==> src/rtl/uart_cmd_pkg.sv <==
// Shared constants and types for the UART byte-command parser.
// Holds the default opcode/value bytes, the FSM encoding and the key mode values.
package uart_cmd_pkg;

    localparam logic [7:0] DEF_KEY_BASE   = 8'hB0;
    localparam logic [7:0] DEF_VAL_ON     = 8'hFF;
    localparam logic [7:0] DEF_VAL_OFF    = 8'h00;
    localparam logic [7:0] DEF_OP_REC_ON  = 8'hAA;
    localparam logic [7:0] DEF_OP_REC_OFF = 8'hBB;
    localparam logic [7:0] DEF_OP_RST_CLR = 8'hCC;
    localparam logic [7:0] DEF_OP_RST_SET = 8'hFF;

    typedef enum logic {
        IDLE     = 1'b0,
        WAIT_VAL = 1'b1
    } state_e;

    typedef enum logic {
        KEY_EXCLUSIVE   = 1'b0,
        KEY_INDEPENDENT = 1'b1
    } key_mode_e;

    // True when any key id in base..base+n-1 equals one of the opcodes.
    function automatic bit key_collides(
        input logic [7:0] base,
        input int         n,
        input logic [7:0] op0,
        input logic [7:0] op1,
        input logic [7:0] op2,
        input logic [7:0] op3
    );
        logic [7:0] id;
        for (int k = 0; k < n; k++) begin
            id = base + 8'(k);
            if (id == op0 || id == op1 || id == op2 || id == op3) begin
                return 1'b1;
            end
        end
        return 1'b0;
    endfunction

endpackage

==> src/rtl/cmd_timeout_ctr.sv <==
// Saturating cycle counter used to bound the wait for a key value byte.
// expire is a combinational pulse on the enabled cycle where the count sits at TIMEOUT_CYC-1.
module cmd_timeout_ctr #(
    parameter int TIMEOUT_CYC = 1000
) (
    input  logic clk,
    input  logic reset_n,
    input  logic clear,
    input  logic enable,
    output logic expire
);

    localparam int TW_RAW = $clog2(TIMEOUT_CYC + 1);
    localparam int TW     = (TW_RAW < 1) ? 1 : TW_RAW;
    localparam int LAST_I = (TIMEOUT_CYC > 0) ? TIMEOUT_CYC - 1 : 0;
    localparam logic [TW-1:0] LAST = TW'(LAST_I);

    logic [TW-1:0] count;

    always_ff @(posedge clk or negedge reset_n) begin
        if (!reset_n) begin
            count <= '0;
        end else if (clear) begin
            count <= '0;
        end else if (enable && (count != {TW{1'b1}})) begin
            count <= count + TW'(1);
        end
    end

    assign expire = enable && (TIMEOUT_CYC != 0) && (count == LAST);

endmodule

==> src/rtl/uart_cmd_parser_n.sv <==
// Byte-command parser after the UART receiver: two-byte key commands and one-byte opcodes
// drive registered key, reconfig and reset outputs with done/error status pulses.
//
//   state    | meaning
//   ---------+--------------------------------------------------------------
//   IDLE     | expecting a key id or a control opcode
//   WAIT_VAL | key id latched, expecting VAL_ON / VAL_OFF (timer running)
module uart_cmd_parser_n
    import uart_cmd_pkg::*;
#(
    parameter int         NUM_KEYS    = 4,
    parameter logic [7:0] KEY_BASE    = DEF_KEY_BASE,
    parameter int         KEY_MODE    = 0,
    parameter logic [7:0] VAL_ON      = DEF_VAL_ON,
    parameter logic [7:0] VAL_OFF     = DEF_VAL_OFF,
    parameter logic [7:0] OP_REC_ON   = DEF_OP_REC_ON,
    parameter logic [7:0] OP_REC_OFF  = DEF_OP_REC_OFF,
    parameter logic [7:0] OP_RST_CLR  = DEF_OP_RST_CLR,
    parameter logic [7:0] OP_RST_SET  = DEF_OP_RST_SET,
    parameter int         TIMEOUT_CYC = 1000
) (
    input  logic                clk,
    input  logic                reset_n,
    input  logic [7:0]          rx_data,
    input  logic                rx_valid,
    output logic [NUM_KEYS-1:0] key_out,
    output logic                reconfig_en,
    output logic                sys_rst,
    output logic                busy,
    output logic                cmd_done,
    output logic                cmd_err
);

    localparam int KW = (NUM_KEYS > 1) ? $clog2(NUM_KEYS) : 1;
    localparam key_mode_e MODE = (KEY_MODE != 0) ? KEY_INDEPENDENT : KEY_EXCLUSIVE;
    localparam bit KEYS_COLLIDE = key_collides(KEY_BASE, NUM_KEYS,
                                               OP_REC_ON, OP_REC_OFF, OP_RST_CLR, OP_RST_SET);

    generate
        if (NUM_KEYS < 1 || NUM_KEYS > 16) begin : g_bad_num_keys
            $error("uart_cmd_parser_n: NUM_KEYS must be within 1..16");
        end
        if (KEYS_COLLIDE) begin : g_key_collision
            $error("uart_cmd_parser_n: a key id overlaps a control opcode");
        end
    endgenerate

    state_e              state, state_nxt;
    logic [KW-1:0]       key_idx, key_idx_nxt;
    logic [NUM_KEYS-1:0] key_nxt;
    logic                rec_nxt, rst_nxt, done_nxt, err_nxt;
    logic [8:0]          key_off;
    logic                is_key;
    logic                tmo_expire;

    // 9-bit offset keeps the range test correct even when KEY_BASE sits near 8'hFF.
    assign key_off = {1'b0, rx_data} - {1'b0, KEY_BASE};
    assign is_key  = (rx_data >= KEY_BASE) && (key_off < 9'(NUM_KEYS));

    cmd_timeout_ctr #(
        .TIMEOUT_CYC (TIMEOUT_CYC)
    ) u_timeout (
        .clk     (clk),
        .reset_n (reset_n),
        .clear   (state == IDLE),
        .enable  ((state == WAIT_VAL) && !rx_valid),
        .expire  (tmo_expire)
    );

    always_ff @(posedge clk or negedge reset_n) begin
        if (!reset_n) begin
            state       <= IDLE;
            key_idx     <= '0;
            key_out     <= '0;
            reconfig_en <= 1'b0;
            sys_rst     <= 1'b0;
            cmd_done    <= 1'b0;
            cmd_err     <= 1'b0;
        end else begin
            state       <= state_nxt;
            key_idx     <= key_idx_nxt;
            key_out     <= key_nxt;
            reconfig_en <= rec_nxt;
            sys_rst     <= rst_nxt;
            cmd_done    <= done_nxt;
            cmd_err     <= err_nxt;
        end
    end

    always_comb begin
        state_nxt   = state;
        key_idx_nxt = key_idx;
        key_nxt     = key_out;
        rec_nxt     = reconfig_en;
        rst_nxt     = sys_rst;
        done_nxt    = 1'b0;
        err_nxt     = 1'b0;
        case (state)
            IDLE: begin
                if (rx_valid) begin
                    if (is_key) begin
                        key_idx_nxt = key_off[KW-1:0];
                        state_nxt   = WAIT_VAL;
                    end else if (rx_data == OP_REC_ON) begin
                        rec_nxt  = 1'b1;
                        done_nxt = 1'b1;
                    end else if (rx_data == OP_REC_OFF) begin
                        rec_nxt  = 1'b0;
                        done_nxt = 1'b1;
                    end else if (rx_data == OP_RST_CLR) begin
                        rst_nxt  = 1'b0;
                        done_nxt = 1'b1;
                    end else if (rx_data == OP_RST_SET) begin
                        rst_nxt  = 1'b1;
                        done_nxt = 1'b1;
                    end else begin
                        err_nxt = 1'b1;
                    end
                end
            end
            WAIT_VAL: begin
                if (rx_valid) begin
                    state_nxt = IDLE;
                    if (rx_data == VAL_ON) begin
                        if (MODE == KEY_EXCLUSIVE) begin
                            key_nxt = '0;
                        end
                        key_nxt[key_idx] = 1'b1;
                        done_nxt = 1'b1;
                    end else if (rx_data == VAL_OFF) begin
                        if (MODE == KEY_EXCLUSIVE) begin
                            key_nxt = '0;
                        end else begin
                            key_nxt[key_idx] = 1'b0;
                        end
                        done_nxt = 1'b1;
                    end else begin
                        err_nxt = 1'b1;
                    end
                end else if (tmo_expire) begin
                    state_nxt = IDLE;
                    err_nxt   = 1'b1;
                end
            end
            default: state_nxt = IDLE;
        endcase
    end

    assign busy = (state == WAIT_VAL);

endmodule

==> config.mk <==
export PLATFORM = asap7
export DESIGN_NAME = uart_cmd_parser_n
export DESIGN_NICKNAME = d
export VERILOG_FILES = /design/src/rtl/uart_cmd_pkg.sv /design/src/rtl/cmd_timeout_ctr.sv /design/src/rtl/uart_cmd_parser_n.sv
export SDC_FILE = /design/constraint.sdc
export NUM_CORES = 1
export LEC_CHECK = 0
export ABC_AREA = 0
export BUFFER_PORTS_ARGS = -buffer_cell BUFx2_ASAP7_75t_R
export CAP_MARGIN = 20
export CORE_MARGIN = 0.75
export CORE_UTILIZATION = 35
export CORNER = BC
export DETAILED_ROUTE_END_ITERATION = 10
export GPL_TIMING_DRIVEN = 0
export PLACE_DENSITY = 0.52
export SLEW_MARGIN = 10
export SYNTH_ARGS = -nofsm -noshare
export SYNTH_HDL_FRONTEND = slang
export SYNTH_SLANG_ARGS = --single-unit
==> constraint.sdc <==
# times in ps, capacitances in fF
create_clock -name clk -period 200 [get_ports clk]
set_input_delay 20 -clock clk [delete_from_list [all_inputs] [get_ports clk]]
set_output_delay 20 -clock clk [all_outputs]
set_load 0.5 [all_outputs]
Word level (Yosys, flattened, before mapping)
Cells that the tools add are included.
W data, S select, Z words.

storage, ports and cells
  output and inout bits = 9
  word-level logic and storage cells = 75
  register bits after elaboration = 21

cells by class
  reduce and logical (&&, ||, !) cells = 14
  equality and inequality tests = 7
  magnitude comparators = 4
  add/sub/neg operators = 2
  bitwise gates (word level) = 4
  multiplexer cells = 36

operators by type and width
  cell                     number
  $eq A8 B8 Y1 const B     4
  $mux W1                  28
  $mux W10                 2
  $add A10 B1 Y10 const B  1
  $eq A10 B10 Y1 const B   1
  $ne A10 B10 Y1 const B   1
  $lt A9 B3 Y1 const B     1
  $sub A8 B8 Y9 const B    1
  $ge A8 B8 Y1 const B     1
  $logic_not A8 Y1         1
  $mux W4                  2
  $pmux W1 S2              3
  $reduce_and A3 Y1        2
  $reduce_and A6 Y1        1
  $reduce_bool A2 Y1       3
  $logic_and A1 B1 Y1      5
  $not A1 Y1               4
  $reduce_and A4 Y1        1
  $lt A2 B3 Y1 const B     1
  $demux W1 S2             1
  $ge A2 B1 Y1 const B     1
  $ne A2 B1 Y1 const B     1
  $logic_not A1 Y1         1

Longest topological paths before layout
  depth in word-level cells = 8
  gate-level depth with buffers = 5
  depth with buffers taken out = 4

Cells and area by module
From an unflattened synthesis, not the netlist that was laid out.

unflattened totals
  cell total of the unflattened synthesis = 125
  area total of the unflattened synthesis = 17.933 µm²

by module, submodules not included
  module             times used  area an instance (µm²)  cells each
  uart_cmd_parser_n  1           9.885                   74
  cmd_timeout_ctr    1           8.048                   51

Worst setup path after synthesis
Ideal clock, no wire load.

  kind = register to register
  start = reg u_timeout.count[3]
  end = reg u_timeout.count[1]
  required time = 185.4 ps
  clock period less this slack = 176.7 ps
  slack = 23.3 ps
  arrival time = 162.1 ps
  path buffers = 0
  setup time = 14.6 ps
  cell stages (with the launch flop) = 5
  cell sequence = DFFASRHQNx1 > OR5x1 > OA211x2 > XNOR2x2 > AND2x2

between the ends
  longest elaborated chain between the ends = 3

RTL lines
  item                    line                   source
  start, declared         cmd_timeout_ctr.sv:18  logic [TW-1:0] count;
  start signal, assigned  cmd_timeout_ctr.sv:26  count <= count + TW'(1);
  $ne A10 B10 Y1          cmd_timeout_ctr.sv:25  end else if (enable && (count != {TW{1'b1}})) begin
  $logic_and A1 B1 Y1     cmd_timeout_ctr.sv:25
  $ne A2 B1 Y1 (no line)  -

Every way passes these cells.
A chain may end at the register's enable or synchronous reset.

Final worst setup path
  start = reg u_timeout.count[5]
  end = reg u_timeout.count[1]

Same word-level chain as after synthesis.

==> results.toml <==
[detailed_routing]
route.detailed.drc = 0
firstDrtPassIters = 2
routed_wire_length_per_instance_um = 1.397
route.final.wire_length_um = 306
detailedRoute.firstIterationViolations = 27
num_vias = 1233
avgViaCountPerCell = 5.630
detail-route-antenna-nets = 0

[timing]
timing.final.crit_period_ps = 184.3
fmax_mhz = 5426
relative_slew_margins_pct = 78.39
fin_clk_skew_ps = 2.925
worst_slew_pin_slew_ps = 69.17
finalSetupViolations = 0
final-hold-violation-count = 0
maxSlewViolCount = 0
setup-tns-final_ps = 0
final.period_utilization_pct = 92.15
rsz_0062_raised_after_global_routing = "no"

[setup_path]
cp-end-kind = "register"
arrival_ps = 207
crit_path_max_fanout = 7
critical_path_start_type = "register"
setup.worst_path.class = "reg2reg"
cp_data_required_time_ps = 223

[cts]
worstSkewPairLatency_ps = 35
clock-root-buffer = "BUFx2"
postCtsSetupBuffers = 0
clk_pin_slew_worst_paths_ps = 28
cts_repair_resize_count = 0
cts-buffers-inserted = 3
cts-root-to-sink-buffers = 2
tritoncts_clock_tree = "built"
numClockSinks = 21
htree_levels = 1

[logic_synthesis]
share_of_async_settable_or_async_resettable_flops_after_synthesis_pct = 100.0
post_synthesis_mean_instance_area_um2 = 0.1413
dominantRegCellSynth = "DFFASRHQNx1"
synthCells = 123
yosys_warnings = 1
synth.cell_area_um2 = 17.38
yosys_register_bits = 21
yosys.cell_count.top_type = "DFFASRHQNx1"
synth.top_cells.by_area = "DFFASRHQNx1 (46%), AO21x1 (5.0%), NOR2x1 (4.5%)"
library_cell_occupying_the_most_area_in_the_post_synthesis_netlist = "DFFASRHQNx1"
synth_top_cell_area_share_pct = 45.81
synth.distinct_cells = 27
seq_area_frac_synth_pct = 45.81
synth.top_cells.by_count = "DFFASRHQNx1 (21), INVx1 (17), AO21x1 (10)"

[cells_and_area]
syn2layout_area_growth_pct = 25.25
diodes = 0
final_nets = 181
layout-drive-gt1-share_pct = 28.99
nFillCells = 257

[floorplanning]
die_w_um = 8.546
top_level_ports = 20
core-area_um2 = 47.39
dieHeight_um = 8.546
placement_rows = 25
start_util_pct = 36.68
fp.dieArea_um2 = 73.03

[global_route]
grtUsageTotal_pct = 5.764
globalRoute.totalOverflow = 0
grt_pass1_wl_um = 516
maximum_number_of_pins_on_one_net_before_global_route_repair = 22
grt_pass1_vias = 1203

[status]
run_status = "finished clean"

[flow_run]
cap_violations = 0

[pwr]
power-per-cell-area_nw_per_um2 = 12060
power.ir.vdd_worst_mv = 2.465
overall_power_of_the_completed_layout_w = 0.0002625
leakagePower_nw = 10.50

[placement]
gpl.final_weighted_congestion = 0.5112
buffer_ports.inserted = 18
dpl.hpwl_um = 231.8

[min_path]
min-delay-path-class = "in2reg"
timing repair:
| action | 4_1_cts | 5_1_grt |
|---|---|---|
| setup endpoints to repair | 0 | 0 |
| endpoints found under the hold margin | 23 | 2 |
| hold buffers | 3 | 1 |
final cells by class:
type | instances | area (µm²) | share of cell area [%]
Multi-Input combinational cell | 81 | 8.427 | 38.71
Sequential cell | 21 | 7.961 | 36.57
Timing Repair Buffer | 22 | 1.604 | 7.368
Tap cell | 50 | 1.458 | 6.698
Tie cell | 21 | 0.9185 | 4.220
Inverter | 18 | 0.8019 | 3.684
Clock buffer | 4 | 0.4520 | 2.076
Buffer | 2 | 0.1458 | 0.6698
flip-flops by register name, summed over array words and instances, names as in the netlist:
register and count:
busy 1, cmd_done 1, cmd_err 1, key_idx 2, key_out 4, reconfig_en 1, sys_rst 1, u_timeout.count 10
final timing paths:
check / startpoint / endpoint / slack, ps / cells past startpoint
setup / recovery: u_timeout.count[5] / u_timeout.count[1] / 16 / 4
hold / removal: rx_valid / u_timeout.count[0] / 9 / 2
setup reg to reg: u_timeout.count[5] / u_timeout.count[1] / 16 / 4
hold reg to reg: key_out[0] / key_out[0] / 39 / 1
max in group asynchronous: reset_n / u_timeout.count[7] / 171 / 3
min in group asynchronous: reset_n / reconfig_en / 13 / 3
stage by stage:
| stage | worst slack (ps) | cells | area [µm²] | hold WS (ps) | utilization [%] |
|---|---|---|---|---|---|
| global route | 10.45 | 219 | 21.77 | 7.587 | 45.94 |
| finish | 15.71 | 219 | 21.77 | 8.896 | 45.94 |
| detailed placement | 17.40 | 211 | 21.02 | 31.65 | 44.37 |
| floorplan | 23.27 | 143 | 18.25 | 3.097 | - |
| CTS | 15.48 | 218 | 21.70 | 1.922 | 45.78 |
| global placement | 17.38 | 211 | 21.02 | 31.24 | 44.37 |
cells by family (layout without fill, tap and decap cells):
family	count (synthesis)	count (layout)	synth area share, %
DFF	21	21	45.81
and+or+nand+nor	49	49	27.52
buffers and inverters	20	46	5.453
other	1	21	0.2517
AOI/OAI and AO/OA	30	30	19.13
xor gates and xnor gates	2	2	1.846
routing by layer:
metal	global-route usage (%)	up-vias	routed length (µm)
M1	-	500	-
M2	13.02	679	127
M3	11.51	39	150
M4	1.421	15	17
M5	2.175	0	10
M6	0	0	0
M7	0	-	0
critical path: stages (launching register included):
cell	delay (ps)
DFFASRHQNx1	54
OR5x2	51
OA211x2	30
XNOR2x2	22
AND2x2	14
layout by cell type, fill, tap and decap left out, types with 3 or more instances in the layout:
cell type	n
BUFx2	27
DFFASRHQNx1	21
TIEHIx1	21
INVx1	17
AO21x1	10
NOR2x1	9
AND2x2	8
NAND2x1	6
OR4x1	6
OAI21x1	6
AND3x1	5
OA211x2	4
NOR3x1	3
AND4x1	3
AOI21x1	3
OR3x1	3
report_power, final:
| part | leakage [nW] | total, W | switching, W | internal [W] |
|---|---|---|---|---|
| Combinational | 7.83 | 0.0000401 | 0.0000237 | 0.0000164 |
| Clock | 0.359 | 0.000105 | 0.0000511 | 0.0000543 |
| Sequential | 2.31 | 0.000117 | 0.00000486 | 0.000112 |
No activity file was read; power rests on OpenSTA's default activity.
